### config.mk
export PLATFORM = asap7
export DESIGN_NAME = ex_muldiv_seq
export DESIGN_NICKNAME = d
export VERILOG_FILES = /design/src/rtl/ex_muldiv_seq_pkg.sv /design/src/rtl/ex_muldiv_seq_md_step.sv /design/src/rtl/ex_muldiv_seq.sv
export SDC_FILE = /design/constraint.sdc
export NUM_CORES = 1
export LEC_CHECK = 0
export BUFFER_PORTS_ARGS = -buffer_cell BUFx2_ASAP7_75t_R
export CAP_MARGIN = 20
export CORE_MARGIN = 2
export CORE_UTILIZATION = 55
export CORNER = BC
export CTS_CLUSTER_DIAMETER = 20
export DETAILED_ROUTE_END_ITERATION = 7
export PLACE_DENSITY = 0.79
export SETUP_SLACK_MARGIN = 30.0
export SLEW_MARGIN = 0
export SYNTH_ARGS = -nofsm -noshare
export SYNTH_HDL_FRONTEND = slang
export SYNTH_SLANG_ARGS = --single-unit
### constraint.sdc
# times in ps, capacitances in fF
create_clock -name clk_i -period 820 [get_ports clk_i]
set_input_delay 0 -clock clk_i [delete_from_list [all_inputs] [get_ports clk_i]]
set_output_delay 0 -clock clk_i [all_outputs]
set_load 3 [all_outputs]
### src/rtl/ex_muldiv_seq_pkg.sv
// Shared types and constants for the sequential RISC-V M-extension unit.
// Opcodes follow the funct3 encoding of the M extension.
package ex_muldiv_seq_pkg;

   typedef enum logic [2:0] {
      MD_MUL    = 3'b000,
      MD_MULH   = 3'b001,
      MD_MULHSU = 3'b010,
      MD_MULHU  = 3'b011,
      MD_DIV    = 3'b100,
      MD_DIVU   = 3'b101,
      MD_REM    = 3'b110,
      MD_REMU   = 3'b111
   } md_op_e;

   typedef enum logic [1:0] {
      MD_IDLE = 2'd0,
      MD_BUSY = 2'd1,
      MD_DONE = 2'd2
   } md_state_e;

   localparam int MD_ITERS = 32;
   localparam int MD_CNT_W = $clog2(MD_ITERS);

   // Two's-complement negate when neg is set; used for magnitudes and sign fix-up.
   function automatic logic [31:0] md_cneg32(input logic [31:0] v, input logic neg);
      return neg ? (~v + 32'd1) : v;
   endfunction

endpackage

### src/rtl/ex_muldiv_seq_md_step.sv
// One radix-2 iteration: shift-add multiply step or restoring divide step.
// hi/lo form a 64-bit working pair (product, or remainder:quotient).
module md_step
   import ex_muldiv_seq_pkg::*;
(
   input  logic        div_mode,
   input  logic [31:0] opnd,
   input  logic [31:0] hi,
   input  logic [31:0] lo,
   output logic [31:0] hi_next,
   output logic [31:0] lo_next
);

   logic [32:0] sum;
   logic [32:0] shifted;
   logic [31:0] diff;
   logic        fits;

   always_comb begin
      sum     = {1'b0, hi} + {1'b0, (lo[0] ? opnd : 32'h0)};
      shifted = {hi, lo[31]};
      // Partial remainder is below the divisor, so a successful subtract fits 32 bits.
      diff    = shifted[31:0] - opnd;
      fits    = (shifted >= {1'b0, opnd});
      hi_next = '0;
      lo_next = '0;
      if (div_mode) begin
         if (fits) begin
            hi_next = diff;
            lo_next = {lo[30:0], 1'b1};
         end else begin
            hi_next = shifted[31:0];
            lo_next = {lo[30:0], 1'b0};
         end
      end else begin
         hi_next = sum[32:1];
         lo_next = {sum[0], lo[31:1]};
      end
   end

endmodule

### src/rtl/ex_muldiv_seq.sv
// Sequential multiply/divide unit for the EX stage: 32 radix-2 iterations,
// stalling the pipeline while busy, with early exit for divide special cases.
module ex_muldiv_seq
   import ex_muldiv_seq_pkg::*;
(
   input  logic        clk_i,
   input  logic        rst_ni,
   input  logic        start_ex_i,
   input  logic [2:0]  md_op_ex_i,
   input  logic [31:0] src_a_ex_i,
   input  logic [31:0] src_b_ex_i,
   input  logic        flush_ex_i,
   output logic        stall_ex_o,
   output logic        done_ex_o,
   output logic [31:0] md_result_ex_o,
   output logic        busy_o
);

   localparam logic [MD_CNT_W-1:0] CNT_LAST = MD_CNT_W'(MD_ITERS - 1);

   md_state_e             state_reg;
   logic [MD_CNT_W-1:0]   cnt_reg;
   logic [31:0]           hi_reg;
   logic [31:0]           lo_reg;
   logic [31:0]           opnd_reg;
   md_op_e                op_reg;
   logic                  neg_q_reg;
   logic                  neg_r_reg;
   logic [31:0]           result_reg;

   md_op_e      op_in;
   logic        a_sgn;
   logic        b_sgn;
   logic        is_div_in;
   logic        div_zero;
   logic        div_ovf;
   logic [31:0] a_mag;
   logic [31:0] b_mag;

   always_comb begin
      op_in     = md_op_e'(md_op_ex_i);
      a_sgn     = 1'b0;
      b_sgn     = 1'b0;
      case (op_in)
         MD_MULH, MD_DIV, MD_REM: begin
            a_sgn = src_a_ex_i[31];
            b_sgn = src_b_ex_i[31];
         end
         MD_MULHSU: a_sgn = src_a_ex_i[31];
         default: ;
      endcase
      is_div_in = md_op_ex_i[2];
      div_zero  = is_div_in && (src_b_ex_i == 32'h0);
      div_ovf   = ((op_in == MD_DIV) || (op_in == MD_REM)) &&
                  (src_a_ex_i == 32'h8000_0000) && (src_b_ex_i == 32'hFFFF_FFFF);
      a_mag     = md_cneg32(src_a_ex_i, a_sgn);
      b_mag     = md_cneg32(src_b_ex_i, b_sgn);
   end

   logic        div_mode;
   logic [31:0] step_hi;
   logic [31:0] step_lo;

   assign div_mode = (op_reg == MD_DIV) || (op_reg == MD_DIVU) ||
                     (op_reg == MD_REM) || (op_reg == MD_REMU);

   md_step u_step (
      .div_mode (div_mode),
      .opnd     (opnd_reg),
      .hi       (hi_reg),
      .lo       (lo_reg),
      .hi_next  (step_hi),
      .lo_next  (step_lo)
   );

   // Result as it will stand after the final iteration's step outputs.
   logic [63:0] prod_fix;
   logic [31:0] final_result;

   always_comb begin
      prod_fix = neg_q_reg ? (~{step_hi, step_lo} + 64'd1) : {step_hi, step_lo};
      case (op_reg)
         MD_MUL:                        final_result = prod_fix[31:0];
         MD_MULH, MD_MULHSU, MD_MULHU:  final_result = prod_fix[63:32];
         MD_DIV, MD_DIVU:               final_result = md_cneg32(step_lo, neg_q_reg);
         default:                       final_result = md_cneg32(step_hi, neg_r_reg);
      endcase
   end

   always_ff @(posedge clk_i) begin
      if (!rst_ni) begin
         state_reg  <= MD_IDLE;
         cnt_reg    <= '0;
         hi_reg     <= '0;
         lo_reg     <= '0;
         opnd_reg   <= '0;
         op_reg     <= MD_MUL;
         neg_q_reg  <= 1'b0;
         neg_r_reg  <= 1'b0;
         result_reg <= '0;
      end else if (flush_ex_i) begin
         state_reg <= MD_IDLE;
         cnt_reg   <= '0;
      end else begin
         case (state_reg)
            MD_IDLE: begin
               if (start_ex_i) begin
                  op_reg    <= op_in;
                  neg_q_reg <= a_sgn ^ b_sgn;
                  neg_r_reg <= a_sgn;
                  cnt_reg   <= '0;
                  if (div_zero) begin
                     result_reg <= md_op_ex_i[1] ? src_a_ex_i : 32'hFFFF_FFFF;
                     state_reg  <= MD_DONE;
                  end else if (div_ovf) begin
                     result_reg <= md_op_ex_i[1] ? 32'h0 : 32'h8000_0000;
                     state_reg  <= MD_DONE;
                  end else begin
                     hi_reg    <= '0;
                     lo_reg    <= is_div_in ? a_mag : b_mag;
                     opnd_reg  <= is_div_in ? b_mag : a_mag;
                     state_reg <= MD_BUSY;
                  end
               end
            end
            MD_BUSY: begin
               hi_reg  <= step_hi;
               lo_reg  <= step_lo;
               cnt_reg <= cnt_reg + 1'b1;
               if (cnt_reg == CNT_LAST) begin
                  result_reg <= final_result;
                  state_reg  <= MD_DONE;
               end
            end
            MD_DONE: state_reg <= MD_IDLE;
            default: state_reg <= MD_IDLE;
         endcase
      end
   end

   assign stall_ex_o     = rst_ni && (((state_reg == MD_IDLE) && start_ex_i) ||
                                      (state_reg == MD_BUSY));
   assign done_ex_o      = (state_reg == MD_DONE);
   assign busy_o         = (state_reg != MD_IDLE);
   assign md_result_ex_o = result_reg;

endmodule

### asap7_excerpts/config.mk
# Some lines of asap7/config.mk
# The design's config.mk overrides what is set with ?=.
export DONT_USE_CELLS          = *x1p*_ASAP7* *xp*_ASAP7*
export DONT_USE_CELLS          += SDF* ICG*
export IO_PLACER_H             ?= M4
export IO_PLACER_V             ?= M5
export MIN_ROUTING_LAYER       ?= M2
export MIN_CLK_ROUTING_LAYER   ?= M4
export MAX_ROUTING_LAYER       ?= M7
### asap7_excerpts/tech.lef
# Some lines of asap7/lef/asap7_tech_1x_201209.lef
LAYER M2
  TYPE ROUTING ;
  DIRECTION HORIZONTAL ;
  WIDTH 0.018 ;
  PITCH 0.045 0.036 ;
END M2
LAYER M3
  TYPE ROUTING ;
  DIRECTION VERTICAL ;
  PITCH 0.036 ;
  WIDTH 0.018 ;
END M3
LAYER M4
  TYPE ROUTING ;
  DIRECTION HORIZONTAL ;
  PITCH 0.048 ;
  WIDTH 0.024 ;
END M4
LAYER M5
  TYPE ROUTING ;
  DIRECTION VERTICAL ;
  PITCH 0.048 ;
  WIDTH 0.024 ;
END M5
LAYER M6
  TYPE ROUTING ;
  DIRECTION HORIZONTAL ;
  PITCH 0.064 ;
  WIDTH 0.032 ;
END M6
LAYER M7
  TYPE ROUTING ;
  DIRECTION VERTICAL ;
  PITCH 0.064 ;
  WIDTH 0.032 ;
  TYPE ROUTING ;
  DIRECTION VERTICAL ;
END M7
# Some lines of asap7/lef/asap7sc7p5t_28_R_1x_220121a.lef
SITE asap7sc7p5t
  CLASS CORE ;
  SIZE 0.054 BY 0.270 ;
END asap7sc7p5t
### asap7_excerpts/setRC.tcl
# Some lines of asap7/setRC.tcl
# kohm/um and fF/um, for estimates until the routed wires are extracted.
set_layer_rc -layer M2 -resistance 4.62311E-02 -capacitance 1.84542E-01
set_layer_rc -layer M3 -resistance 3.63251E-02 -capacitance 1.53955E-01
set_layer_rc -layer M4 -resistance 2.03083E-02 -capacitance 1.89434E-01
set_layer_rc -layer M5 -resistance 1.93005E-02 -capacitance 1.71593E-01
set_layer_rc -layer M6 -resistance 1.18619E-02 -capacitance 1.76146E-01
set_layer_rc -layer M7 -resistance 1.25311E-02 -capacitance 1.47030E-01
set_wire_rc -signal -resistance 3.23151E-02 -capacitance 1.73323E-01
set_wire_rc -clock -resistance 5.13971E-02 -capacitance 1.44549E-01
### asap7_excerpts/cells.lib
/* An excerpt, not the whole library; the values are those that the flow read. Cells: for some kinds
   of gate, the type with the most total area after synthesis of run 1. It also covers part of the
   worst setup path after synthesis of run 1. Some of that path's arcs have their delay table, in
   full. The other tables are samples, cut to their first index points. All files have the units and
   conditions of the first. Everything else is left out. */
/* asap7/lib/NLDM/asap7sc7p5t_AO_RVT_FF_nldm_211120.lib.gz */
library (asap7sc7p5t_AO_RVT_FF_nldm_211120) {
  delay_model : table_lookup;
  capacitive_load_unit (1,ff);
  leakage_power_unit : "1pW";
  time_unit : "1ps";
  voltage_unit : "1V";
  nom_temperature : 0;
  nom_voltage : 0.77;
  operating_conditions (PVT_0P77V_0C) {
    process : 1;
    temperature : 0;
    voltage : 0.77;
  }
  cell (AO21x1_ASAP7_75t_R) {
    area : 0.08748;
    leakage_power () {
      value : 82.0151;
    }
    pin (Y) {
      direction : output;
      function : "(A1 * A2) + (B)";
    }
    pin (A1) {
      direction : input;
      capacitance : 0.620008;
      rise_capacitance : 0.620008;
      fall_capacitance : 0.611597;
    }
    pin (A2) {
      direction : input;
      capacitance : 0.634173;
      rise_capacitance : 0.634173;
      fall_capacitance : 0.634001;
    }
    pin (B) {
      direction : input;
      capacitance : 0.634463;
      rise_capacitance : 0.626818;
      fall_capacitance : 0.634463;
    }
  }
}
/* asap7/lib/NLDM/asap7sc7p5t_INVBUF_RVT_FF_nldm_220122.lib.gz */
library (asap7sc7p5t_INVBUF_RVT_FF_nldm_211120) {
  lu_table_template (delay_template_7x7_x1) {
    variable_1 : input_net_transition;
    variable_2 : total_output_net_capacitance;
  }
  cell (INVx1_ASAP7_75t_R) {
    area : 0.04374;
    pin (Y) {
      direction : output;
      function : "!A";
      timing () {
        related_pin : "A";
        timing_sense : negative_unate;
        timing_type : combinational;
        cell_fall (delay_template_7x7_x1) {
          index_1 ("5, 10, 20, 40, 80, 160, 320");
          index_2 ("0.72, 1.44, 2.88, 5.76, 11.52, 23.04, 46.08");
          values ( \
            "4.69356, 6.37879, 9.72935, 16.3992, 29.7051, 56.2699, 109.458", \
            "5.91043, 7.93671, 11.3697, 17.9746, 31.2557, 57.8164, 110.967", \
            "7.4414, 10.1602, 14.3589, 21.2492, 34.4354, 61.0358, 114.182", \
            "9.35102, 13.0167, 18.6943, 27.2499, 40.9069, 67.4718, 120.526", \
            "11.6061, 16.525, 24.021, 35.6269, 53.035, 80.1167, 133.667", \
            "14.0438, 20.6049, 30.6629, 45.8437, 69.4384, 104.651, 159.314", \
            "15.9662, 24.7547, 38.2493, 58.9832, 90.5531, 137.12, 207.424" \
          );
        }
      }
    }
    pin (A) {
      direction : input;
      capacitance : 0.683716;
      rise_capacitance : 0.683678;
      fall_capacitance : 0.683716;
    }
  }
}
/* asap7/lib/NLDM/asap7sc7p5t_SIMPLE_RVT_FF_nldm_211120.lib.gz */
library (asap7sc7p5t_SIMPLE_RVT_FF_nldm_250407) {
  lu_table_template (delay_template_7x7) {
    variable_1 : input_net_transition;
    variable_2 : total_output_net_capacitance;
  }
  power_lut_template (power_template_7x7) {
    variable_1 : input_transition_time;
    variable_2 : total_output_net_capacitance;
  }
  cell (AND3x1_ASAP7_75t_R) {
    area : 0.08748;
    pin (Y) {
      direction : output;
      function : "(A * B * C)";
      timing () {
        related_pin : "C";
        timing_sense : positive_unate;
        timing_type : combinational;
        cell_rise (delay_template_7x7) {
          index_1 ("5, 10, 20, 40, 80, 160, 320");
          index_2 ("0.72, 1.44, 2.88, 5.76, 11.52, 23.04, 46.08");
          values ( \
            "17.1344, 19.7394, 24.1915, 32.1907, 47.435, 77.6336, 137.918", \
            "17.804, 20.4043, 24.8589, 32.8505, 48.1122, 78.3154, 138.603", \
            "19.0026, 21.6116, 26.0782, 34.0846, 49.3432, 79.5548, 139.834", \
            "20.7297, 23.4116, 27.9541, 36.0842, 51.4143, 81.6178, 141.896", \
            "23.4045, 26.1564, 30.7353, 38.9204, 54.353, 84.6764, 144.965", \
            "27.0181, 29.9648, 34.7576, 43.1155, 58.604, 88.9535, 149.403", \
            "31.4445, 34.7351, 39.9432, 48.6956, 64.5387, 95.1238, 155.654" \
          );
        }
      }
    }
    pin (A) {
      direction : input;
      capacitance : 0.653322;
      rise_capacitance : 0.652422;
      fall_capacitance : 0.653322;
    }
    pin (B) {
      direction : input;
      capacitance : 0.612447;
      rise_capacitance : 0.612447;
      fall_capacitance : 0.601276;
    }
    pin (C) {
      direction : input;
      capacitance : 0.645417;
      rise_capacitance : 0.645417;
      fall_capacitance : 0.633478;
    }
  }
  cell (XNOR2x2_ASAP7_75t_R) {
    area : 0.16038;
    cell_leakage_power : 154.365;
    leakage_power () {
      value : 154.365;
    }
    pin (Y) {
      direction : output;
      function : "(A * B) + (!A * !B)";
      internal_power () {
        related_pin : "B";
        rise_power (power_template_7x7) {
          index_1 ("5, 10, 20");
          index_2 ("1.44, 2.88");
          values ( \
            "1.28126, 1.30148", \
            "1.26902, 1.28803", \
            "1.2616, 1.28099" \
          );
        }
      }
    }
    pin (A) {
      direction : input;
      capacitance : 1.08224;
      rise_capacitance : 1.07583;
      fall_capacitance : 1.08224;
    }
    pin (B) {
      direction : input;
      capacitance : 1.01434;
      rise_capacitance : 1.01434;
      fall_capacitance : 0.918217;
    }
  }
}
/* asap7/lib/NLDM/asap7sc7p5t_SEQ_RVT_FF_nldm_220123.lib */
library (asap7sc7p5t_SEQ_RVT_FF_nldm_220123) {
  power_lut_template (passive_power_template_7x1) {
    variable_1 : input_transition_time;
  }
  cell (DFFHQNx1_ASAP7_75t_R) {
    area : 0.2916;
    leakage_power () {
      value : 150.698;
    }
    pin (QN) {
      direction : output;
      function : "IQN";
    }
    pin (CLK) {
      direction : input;
      capacitance : 0.52201;
      rise_capacitance : 0.517449;
      fall_capacitance : 0.52201;
      internal_power () {
        when : "(!D * !QN)";
        fall_power (passive_power_template_7x1) {
          index_1 ("5, 10");
          values ( \
            "0.729938, 0.724046" \
          );
        }
      }
    }
    pin (D) {
      direction : input;
      capacitance : 0.62135;
      rise_capacitance : 0.62135;
      fall_capacitance : 0.619256;
    }
    ff (IQN,IQNN) {
      clocked_on : "CLK";
      next_state : "!D";
    }
  }
}
### The excerpt's cells in the synthesized netlist of run 1

Instances and area
* DFFHQNx1: count 140, total area 40.824 sq um
* XNOR2x2: count 179, total area 28.708 sq um
* AO21x1: count 220, total area 19.246 sq um
* AND3x1: count 111, total area 9.710 sq um
* INVx1: count 138, total area 6.036 sq um
* other types (46): count 1749, total area 188.242 sq um
* total: count 2537, total area 292.766 sq um

### Worst setup path after synthesis of run 1, arc by arc

Ideal clock, no wire load.

* path kind: reg2reg
* clock arrival at the launching flip-flop: 0.0 ps

Arcs
* DFFHQNx1: pins CLK->QN, edges rise->fall, input transition 0.0 ps, fanout 1, load 0.58 fF, cell delay 30.0 ps, arrival at the output 30.0 ps
* BUFx2: pins A->Y, edges fall->fall, input transition 12.0 ps, fanout 6, load 3.68 fF, cell delay 18.9 ps, arrival at the output 48.9 ps
* BUFx2: pins A->Y, edges fall->fall, input transition 12.4 ps, fanout 10, load 9.19 fF, cell delay 25.9 ps, arrival at the output 74.8 ps
* BUFx2: pins A->Y, edges fall->fall, input transition 25.6 ps, fanout 10, load 6.94 fF, cell delay 27.0 ps, arrival at the output 101.8 ps
* BUFx2: pins A->Y, edges fall->fall, input transition 20.5 ps, fanout 10, load 8.68 fF, cell delay 27.8 ps, arrival at the output 129.6 ps
* BUFx2: pins A->Y, edges fall->fall, input transition 24.4 ps, fanout 10, load 8.52 fF, cell delay 28.6 ps, arrival at the output 158.2 ps
* BUFx2: pins A->Y, edges fall->fall, input transition 24.2 ps, fanout 10, load 8.82 fF, cell delay 28.9 ps, arrival at the output 187.1 ps
* BUFx2: pins A->Y, edges fall->fall, input transition 24.9 ps, fanout 10, load 8.96 fF, cell delay 29.2 ps, arrival at the output 216.3 ps
* OR2x2: pins B->Y, edges fall->fall, input transition 25.3 ps, fanout 1, load 1.65 fF, cell delay 22.3 ps, arrival at the output 238.6 ps
* FAx1: pins CI->CON, edges fall->rise, input transition 9.0 ps, fanout 2, load 1.70 fF, cell delay 19.9 ps, arrival at the output 258.5 ps
* INVx1: pins A->Y, edges rise->fall, input transition 36.3 ps, fanout 4, load 2.55 fF, cell delay 16.6 ps, arrival at the output 275.1 ps
* OR4x1: pins D->Y, edges fall->fall, input transition 20.6 ps, fanout 1, load 0.63 fF, cell delay 27.5 ps, arrival at the output 302.6 ps
* [2 not listed]
* OA211x2: pins A1->Y, edges fall->fall, input transition 12.6 ps, fanout 3, load 1.95 fF, cell delay 24.9 ps, arrival at the output 361.4 ps
* OA21x2: pins A2->Y, edges fall->fall, input transition 12.6 ps, fanout 1, load 0.92 fF, cell delay 18.2 ps, arrival at the output 379.5 ps
* XNOR2x2: pins B->Y, edges fall->rise, input transition 6.9 ps, fanout 1, load 0.57 fF, cell delay 19.5 ps, arrival at the output 399.0 ps
* OA211x2: pins A2->Y, edges rise->rise, input transition 6.6 ps, fanout 1, load 0.58 fF, cell delay 17.6 ps, arrival at the output 416.5 ps
* BUFx2: pins A->Y, edges rise->rise, input transition 7.7 ps, fanout 6, load 4.90 fF, cell delay 18.9 ps, arrival at the output 435.4 ps
* AND4x1: pins C->Y, edges rise->rise, input transition 17.5 ps, fanout 6, load 3.82 fF, cell delay 33.5 ps, arrival at the output 468.9 ps
* AND5x1: pins C->Y, edges rise->rise, input transition 28.7 ps, fanout 3, load 2.25 fF, cell delay 36.0 ps, arrival at the output 504.9 ps
* AND3x1: pins C->Y, edges rise->rise, input transition 21.5 ps, fanout 2, load 1.28 fF, cell delay 21.2 ps, arrival at the output 526.0 ps
* AND3x1: pins C->Y, edges rise->rise, input transition 12.5 ps, fanout 2, load 1.74 fF, cell delay 21.6 ps, arrival at the output 547.7 ps
* NOR2x1: pins B->Y, edges rise->fall, input transition 15.2 ps, fanout 1, load 0.61 fF, cell delay 7.6 ps, arrival at the output 555.3 ps
* OR4x1: pins B->Y, edges fall->fall, input transition 12.1 ps, fanout 1, load 0.58 fF, cell delay 24.6 ps, arrival at the output 579.9 ps
* AO33x2: pins B1->Y, edges fall->fall, input transition 9.9 ps, fanout 1, load 0.62 fF, cell delay 26.8 ps, arrival at the output 606.7 ps

* data arrival time: 606.7 ps
* data required time: 809.9 ps
* slack: 203.3 ps

==> results.yml, run 1 <==
status:
  outcome: "complete, but fails checks"
  violations: "slew limit"
pwr:
  powerDensity_nw_per_um2: 4050
  total_leakage_power_nw: 221
  irDropWorstVdd_uv: 3160
place:
  gp_congestion: 0.645
  hpwl_um: 6520
  placed_cell_area_um2: 289
  io_buffers: 105
drt:
  drt-pass1-iter-count: 5
  ant_nets: 0
  drt_iter0_drc: 924
  drc: 0
  via_count: 25900
  drt-total-wl_um: 8620
  avgRoutedWirePerCell_um: 3.13
  via_per_inst: 9.39
global_routing:
  grt_pass1_wl_um: 12600
  grt_overflow_total: 0
  grtUsageTotal: 0.135
  grt_pass1_vias: 22100
  grt_max_degree: 105
worst_setup_path:
  reg2regPathDepth: 16
  critPathCaptureType: "register"
  crit_arrival_ps: 681
  reg2reg_slack_ps: 190
  r2r_end: "md_result_ex_o[14]"
  worstSetupStartpointType: "register"
  path_max_fanout: 27
  critPathKind: "register to register"
  required_ps: 871
  rr_startpoint: "opnd_reg[12]"
sta:
  max_slew.worst_pin.slew_ps: 393
  min_period_ps: 630
  hold_viol: 0
  tns_ps: 0
  slew_violations: 47
  rsz0062_at_grt: "no"
  finClkSkew_ps: 6.55
  period_share: 0.769
  hold_slack_ps: 4.96
  finalSetupViolCount: 0
  slew_headroom: -0.228
  max_freq_mhz: 1590
clock_network:
  tritoncts: "done"
  clock_sinks: 140
  cts_max_level: 4
  cts_resized: 0
  cts_setup_buffers: 0
  clkLatencyLatePin_ps: 63
  cts_buffer_depth: 2
  clockRootBuffer: "BUFx8"
  clk_pin_slew_worst_paths_ps: 12
  cts_inserted_buffers: 17
  hold_buffers: 121
yosys:
  synth_area_um2: 293
  synthArstFlopShare: 0
  syn_nets: 2610
  ys_types: 51
  avgSynthCellArea_um2: 0.115
  ys.flop_type: "DFFHQNx1"
  synthCells: 2537
  seq_area_frac_synth: 0.139
  synth-seq-cells: 140
  yosysWarnings: 1
hold_path:
  hp-class: "input pin to register"
  min_from: "src_b_ex_i[24]"
  hold_depth: 5
  whs_endpoint: "opnd_reg[24]"
finish:
  nNetsFinal: 2648
  drive_gt1_frac: 0.451
  area_delta_synth_final_pct: 4.98
  design_area_um2: 307
  nFillCells: 2524
  n_antenna_cell: 0
  multi_input_area_um2: 228
  seq_area_um2: 40.9
floorplan:
  core_area_um2: 522
  die_h_um: 27.1
  start_util: 0.561
  boundaryPins: 106
  die_width_um: 27.1
  die-area_um2: 733
  num_rows: 84
job:
  drv_cap: 0
-- layout make-up --
class,count,share of cell area
multi-input cells,2029,0.743
flip-flops and latches,140,0.133
repair buffers,245,0.0591
clock buffers,27,0.0281
inverters,142,0.0204
well taps,168,0.0159
clock inverters,3,0.000712
-- cell usage after synthesis (4+ instances only) --
library cell	count	area share
OA31x2	12	0.0090
BUFx2	199	0.050
AO221x1	40	0.020
OAI21x1	44	0.018
AOI211x1	43	0.026
OR3x1	108	0.032
AO211x2	8	0.0064
AO21x1	220	0.066
NOR2x1	103	0.031
OA21x2	133	0.046
AOI21x1	34	0.014
OA211x2	141	0.056
AND4x1	54	0.019
BUFx4f	6	0.0024
DFFHQNx1	140	0.14
OR2x2	70	0.021
AO31x2	9	0.0072
AND2x2	205	0.061
AO32x1	43	0.017
AO33x2	4	0.0020
BUFx3	16	0.0048
BUFx6f	4	0.0020
XNOR2x2	179	0.098
AO22x1	19	0.0085
INVx2	4	0.00080
INVx1	138	0.021
XOR2x2	63	0.035
NAND2x1	156	0.047
MAJx2	28	0.013
NOR3x1	24	0.013
AND3x1	111	0.033
AND5x1	22	0.0088
OA22x2	11	0.0055
OR5x1	18	0.0072
AOI22x1	9	0.0045
AOI221x1	10	0.0070
OR4x1	49	0.017
OAI22x1	20	0.010
AO222x2	6	0.0036
NAND3x1	15	0.0082
-- per-stage QoR --
stage	power [mW]	util	worst slack, ps	std cells
2_1_floorplan	0.732	-	203	2537
3_3_place_gp	0.783	0.554	222	2596
3_5_place_dp	0.788	0.554	213	2596
4_1_cts	1.23	0.588	218	2747
5_1_grt	1.26	0.589	179	2754
6_report	1.24	0.589	190	2754
-- worst max-delay path by stage --
stage            startpoint                  to  slack, ps  depth (start not counted)
6_report       opnd_reg[12]  md_result_ex_o[14]        190                         16
5_1_grt        opnd_reg[12]  md_result_ex_o[14]        179                         16
4_1_cts        opnd_reg[12]  md_result_ex_o[14]        218                         16
3_5_place_dp   opnd_reg[12]  md_result_ex_o[28]        213                         16
3_3_place_gp   opnd_reg[12]  md_result_ex_o[28]        222                         16
2_1_floorplan     lo_reg[0]  md_result_ex_o[28]        203                         25
-- report_power, final --
part | total [mW] | switching (mW) | internal [mW]
Sequential | 0.301 | 0.0274 | 0.274
Combinational | 0.507 | 0.260 | 0.247
Clock | 0.436 | 0.128 | 0.308
-- placed cells by master, fill, tap and decap left out, types with 4 or more instances in the layout --
cell and instances:
INVx2 5, OAI22x1 20, NAND3x1 15, NOR3x1 24
AO221x1 40, OA21x2 133, MAJx2 28, AO222x2 6
AO211x2 8, OR4x1 49, BUFx3 11, AO32x1 43
AND5x1 22, AND2x2 205, BUFx2 232, BUFx16f 16
DFFHQNx1 138, OR3x1 108, XOR2x2 63, AOI221x1 10
OR2x2 70, AO31x2 9, OA22x2 11, OAI21x1 44
INVx1 137, OR5x1 18, XNOR2x2 179, AOI21x1 34
AOI211x1 43, AOI22x1 9, NOR2x1 103, AO33x2 4
AO21x1 220, AND4x1 54, AO22x1 19, OA31x2 12
OA211x2 141, AND3x1 111, NAND2x1 155, BUFx24 6
-- critical path, cell delays in order (launching register included) --
cell      delay [ps]
DFFHQNx1          84
XNOR2x1           46
AND4x2            41
AND2x4            18
OA211x2           25
AO21x2            21
AOI221x1          59
BUFx3             47
AOI211x1          56
AND5x2            49
AND5x1            45
AO21x1            20
XOR2x2            25
AO221x1           18
OA21x2            16
AO21x1            14
BUFx2             13
-- cell families after synthesis --
kind of cell	count (synthesis)	synth area share
AO/OA/AOI/OAI	814	0.330
adder cells (fa/ha/maj)	30	0.0139
buffers and inverters	368	0.0810
XOR/XNOR	243	0.133
flip-flops	140	0.139
AND/OR/NAND/NOR	942	0.302
-- routing by layer --
metal	up-vias	routed length [µm]	part of all wire	global-route usage
M7	-	1	0.00012	0.000229
M6	2	5	0.00058	0.000669
M5	4	415	0.048	0.0400
M4	296	1440	0.17	0.0535
M3	2560	4120	0.48	0.276
M2	13700	2640	0.31	0.287
M1	9267	-	-	-
No activity file was read; power rests on OpenSTA's default activity.
==> run 2, diff against run 1 <==
clock period = 650 ps   (was 820 ps; I/O delays follow)
==> run 2 against run 1 <==
The flow now finishes without violations. Routed wire length grew 0.74%. Final cell count increased by 0.22%. Global-route usage grew 0.056 points. Die area did not move. Sequential power is 26% higher. Hold slack got worse by 2.5 ps. First-iteration DRC count is 2.3% higher. Sequential cell count did not move. Design area down 0.18%. Core utilization is 0.10 points lower. Critical path type unchanged. Largest cell class unchanged.
==> results.yml, run 2 (synthesis results as in run 1) <==
status:
  outcome: "finished, final reports clean"
clock_network:
  clock_sinks: 140
  cts_max_level: 4
  cts_buffer_depth: 2
  clkLatencyLatePin_ps: 62
  tritoncts: "done"
  cts_setup_buffers: 0
  cts_resized: 0
  cts_inserted_buffers: 17
  clockRootBuffer: "BUFx8"
  clk_pin_slew_worst_paths_ps: 12
drt:
  ant_nets: 0
  m2Wirelength_um: 2690
  via_count: 26000
  avgRoutedWirePerCell_um: 3.15
  drc: 0
  drt-pass1-iter-count: 4
  dr_wl_m3_um: 4150
  drt-total-wl_um: 8690
  drt_iter0_drc: 945
  m4WireLength_um: 1430
  via_per_inst: 9.41
  routed.top_layer: "M7"
sta:
  max_freq_mhz: 1810
  period_share: 0.852
  max_slew.worst_pin.slew_ps: 238
  finalSetupViolCount: 0
  slew_headroom: 0.255
  finClkSkew_ps: 5.69
  tns_ps: 0
  finalWorstSetupSlack_ps: 96.4
  rsz0062_at_grt: "no"
  slew_violations: 0
  min_period_ps: 554
  hold_viol: 0
finish:
  area_delta_synth_final_pct: 4.79
  drive_gt1_frac: 0.453
  nNetsFinal: 2652
  layout_common_cells: "BUFx2 (224), AO21x1 (220), AND2x2 (205)"
  final_common_cell: "BUFx2"
  n_antenna_cell: 0
global_routing:
  grt_overflow_total: 0
  grtUsageTotal: 0.136
  grt_max_degree: 75
  grt_pass1_wl_um: 12700
  grt_pass1_vias: 22200
worst_setup_path:
  path_max_fanout: 14
  required_ps: 706
  slowest_stage: "DFFHQNx1"
  crit_arrival_ps: 610
  max_stage_delay_ps: 68
  worstSetupStartpointType: "register"
  critPathKind: "register to register"
  crit_chain: "INVx1 -> AO22x1 -> AO32x1 -> AO221x1 -> AO21x2 -> AO221x1 -> AND4x1 -> AOI211x1 -> AND4x2 -> NAND2x1 -> OR5x1 -> OR4x1 -> AND3x1 -> OR4x1 -> AO33x2"
  critPathCaptureType: "register"
floorplan:
  die-area_um2: 733
  boundaryPins: 106
  start_util: 0.561
  core_area_um2: 522
  die_width_um: 27.1
  die_h_um: 27.1
  num_rows: 84
hold_path:
  hp-class: "input pin to register"
place:
  pre_cts_slack_ps: 106
  gp_congestion: 0.666
  io_buffers: 105
  hpwl_um: 6630
pwr:
  powerDensity_nw_per_um2: 4800
  irDropWorstVdd_uv: 3170
  total_leakage_power_nw: 220
job:
  drv_cap: 0
-- run 2: changes by cell type in the layout (fill, tap and decap cells not counted) --
cell,delta
BUFx12,-1
BUFx2,-8
BUFx24,-6
BUFx3,+12
CKINVDCx5p33,+3
CKINVDCx6p67,+1
INVx3,-1
INVx5,+6
-- run 2: report_power, final --
part | switching [mW] | total, mW | internal (mW)
Combinational | 0.332 | 0.645 | 0.313
Clock | 0.179 | 0.447 | 0.267
Sequential | 0.0347 | 0.380 | 0.345
Total | 0.546 | 1.47 | 0.925
-- run 2: cell type report --
class / instances / area, µm²
clock buffers: 20 / 5.77
clock inverters: 12 / 2.07
fillers: 2524 / 215
inverters: 142 / 6.28
multi-input cells: 2029 / 228
flip-flops and latches: 140 / 40.9
well taps: 168 / 4.90
repair buffers: 249 / 18.6
-- run 2: per-layer routing --
layer / vias to the layer above / global-route usage
M3: 2705 / 0.273
M6: 3 / 0.00159
M2: 13700 / 0.303
M5: 19 / 0.0394
M4: 309 / 0.0415
M7: - / 0.000992
M1: 9276 / -
-- run 2: worst paths after layout --
kind	from	end	slack (ps)	cells after the start
setup / recovery	hi_reg[10]	md_result_ex_o[28]	96	15
hold / removal	src_b_ex_i[18]	lo_reg[18]	2	4
setup reg to reg	hi_reg[10]	md_result_ex_o[28]	96	15
hold reg to reg	lo_reg[28]	lo_reg[28]	43	1
-- run 2: metrics by stage --
stage	utilization	hold WS (ps)	total power, mW	instances	cell area [µm²]
after global placement	0.556	26.1	0.995	2608	290
final	0.588	2.42	1.47	2760	307
after CTS	0.588	0.0174	1.46	2760	307
after floorplan	-	11.1	0.924	2537	293
after global routing	0.588	1.29	1.50	2760	307
after detailed placement	0.556	26.6	1.00	2608	290
-- run 2: worst max-delay path: cells and delay by family (launching register included) --
kind / cells / cell delay, ps
AO/OA/AOI/OAI: 7 / 232
flip-flops: 1 / 68
AND/OR/NAND/NOR: 7 / 195
buffers and inverters: 1 / 39
-- run 2: what timing repair did --
action | in CTS | in global routing
hold endpoints to repair | 78 | 0
setup endpoints to repair | 0 | 0
hold buffers | 120 | 0
==> run 3, diff against run 2 <==
CAP_MARGIN = not set   (was 20)
RECOVER_POWER = 50   (was not set)
==> run 3 against run 2 <==
Sequential cell count is the same. Critical endpoint unchanged. Die area is the same. Critical path depth is the same. Hold slack improved by 0.52 ps. Via count up 0.65%. Total power barely moved. Clock-buffer cell count stayed put. Design area about the same. Critical path type unchanged. Register-to-register slack got worse by 4 ps. Largest power group unchanged. Sequential share of layout area barely moved. Sequential power about the same.
==> results.yml, run 3 (synthesis results as in run 1) <==
sta:
  tns_ps: 0
  slew_headroom: 0.273
  finalWorstSetupSlack_ps: 92.6
  finalSetupViolCount: 0
  min_period_ps: 557
  finClkSkew_ps: 6.07
  slew_violations: 0
  hold_viol: 0
  max_slew.worst_pin.slew_ps: 233
  rsz0062_at_grt: "no"
  max_freq_mhz: 1790
  period_share: 0.858
worst_setup_path:
  rr_startpoint: "hi_reg[10]"
  crit_arrival_ps: 613
  required_ps: 706
  critPathCaptureType: "register"
  worstSetupStartpointType: "register"
  reg2regPathDepth: 15
  r2r_end: "md_result_ex_o[28]"
  critPathKind: "register to register"
  reg2reg_slack_ps: 93
  path_max_fanout: 14
finish:
  nNetsFinal: 2652
  drive_gt1_frac: 0.452
  nFillCells: 2525
  stdcell_count: 2760
  layout_common_cells: "BUFx2 (226), AO21x1 (221), AND2x2 (205)"
  final_common_cell: "BUFx2"
  n_antenna_cell: 0
  multi_input_area_um2: 228
  area_delta_synth_final_pct: 4.76
  seq_area_um2: 40.9
drt:
  drt-total-wl_um: 8720
  ant_nets: 0
  via_per_inst: 9.47
  drt-pass1-iter-count: 6
  via_count: 26200
  drt_iter0_drc: 976
  drc: 0
  avgRoutedWirePerCell_um: 3.16
floorplan:
  core_area_um2: 522
  die_h_um: 27.1
  die_width_um: 27.1
  num_rows: 84
  start_util: 0.561
  die-area_um2: 733
  boundaryPins: 106
pwr:
  p_int_uw: 925
  total_leakage_power_nw: 220
  p_sw_uw: 548
  p_sw_frac: 0.372
  powerDensity_nw_per_um2: 4800
  irDropWorstVdd_uv: 3160
  seq_power_share: 0.258
  power.share.clock: 0.304
  p_comb_frac: 0.438
place:
  io_buffers: 105
  dp.cells: 2608
  hpwl_um: 6630
  pre_cts_slack_ps: 106
  gp_congestion: 0.666
clock_network:
  cts_resized: 0
  clockRootBuffer: "BUFx8"
  cts_buffer_depth: 2
  clk_pin_slew_worst_paths_ps: 13
  tritoncts: "done"
  clkLatencyLatePin_ps: 63
  cts_max_level: 4
  cts_setup_buffers: 0
  clock_sinks: 140
  cts_inserted_buffers: 17
global_routing:
  grt_overflow_total: 0
  grt_max_degree: 75
  grtUsageTotal: 0.136
  grt_pass1_wl_um: 12700
  grt_pass1_vias: 22200
hold_path:
  hold_depth: 4
  min_from: "src_b_ex_i[18]"
  hp-class: "input pin to register"
  whs_endpoint: "lo_reg[18]"
status:
  outcome: "finished, final reports clean"
job:
  drv_cap: 0
[run 3: cell count changes in the layout (fill, tap and decap cells not counted)]
cell	change
AO21x1	+1
AO21x2	-1
BUFx2	+2
BUFx3	-2
NAND2x1	+1
NAND2x2	-1
[run 3: power by group through the flow]
stage | clock network (mW) | logic, mW | registers [mW]
global route | 0.457 | 0.657 | 0.381
floorplan | 0 | 0.559 | 0.364
CTS | 0.445 | 0.631 | 0.379
finish | 0.447 | 0.645 | 0.380
detailed placement | 0 | 0.611 | 0.388
global placement | 0 | 0.607 | 0.388
[run 3: worst max-delay path, stage by stage, from the launching register on]
cell	delay (ps)
DFFHQNx1	68
INVx1	38
AO22x1	27
AO32x1	26
AO221x1	32
AO21x1	25
AO221x1	51
AND4x1	28
AOI211x1	47
AND4x2	51
NAND2x1	11
OR5x1	33
OR4x1	32
AND3x1	16
OR4x1	26
AO33x2	27
[run 3: worst max-delay path by stage]
| stage | start | to | slack [ps] |
|---|---|---|---|
| floorplan | lo_reg[0] | md_result_ex_o[28] | 33 |
| global placement | hi_reg[14] | md_result_ex_o[28] | 114 |
| detailed placement | hi_reg[14] | md_result_ex_o[28] | 106 |
| CTS | hi_reg[11] | md_result_ex_o[29] | 107 |
| global route | hi_reg[11] | md_result_ex_o[8] | 84 |
| finish | hi_reg[10] | md_result_ex_o[28] | 93 |
[run 3: final cells by class]
| type | count | area share |
|---|---|---|
| clock buffer | 20 | 0.0188 |
| clock inverter | 12 | 0.00675 |
| inverter | 142 | 0.0205 |
| multi-input combinational | 2029 | 0.744 |
| sequential | 140 | 0.133 |
| tap | 168 | 0.0160 |
| timing repair buffer | 249 | 0.0607 |
[run 3: layer usage]
layer	wire length [µm]	up-vias	GRT usage
M1	-	9275	-
M2	2750	13900	0.303
M3	4180	2629	0.273
M4	1380	298	0.0415
M5	386	12	0.0394
M6	23	0	0.00159
M7	0	-	0.000992
[run 3: repair_timing]
item	CTS	global route
endpoints found under the setup margin	0	0
hold buffers	120	0
endpoints found under the hold margin	78	0
[run 3: metrics by stage]
stage / power (mW) / hold slack [ps] / area [µm²] / util
after global routing: 1.49 / 1.29 / 307 / 0.588
after CTS: 1.46 / 0.0174 / 307 / 0.588
after floorplan: 0.924 / 11.1 / 293 / -
after detailed placement: 1.00 / 26.6 / 290 / 0.556
final: 1.47 / 2.94 / 307 / 0.588
after global placement: 0.995 / 26.1 / 290 / 0.556
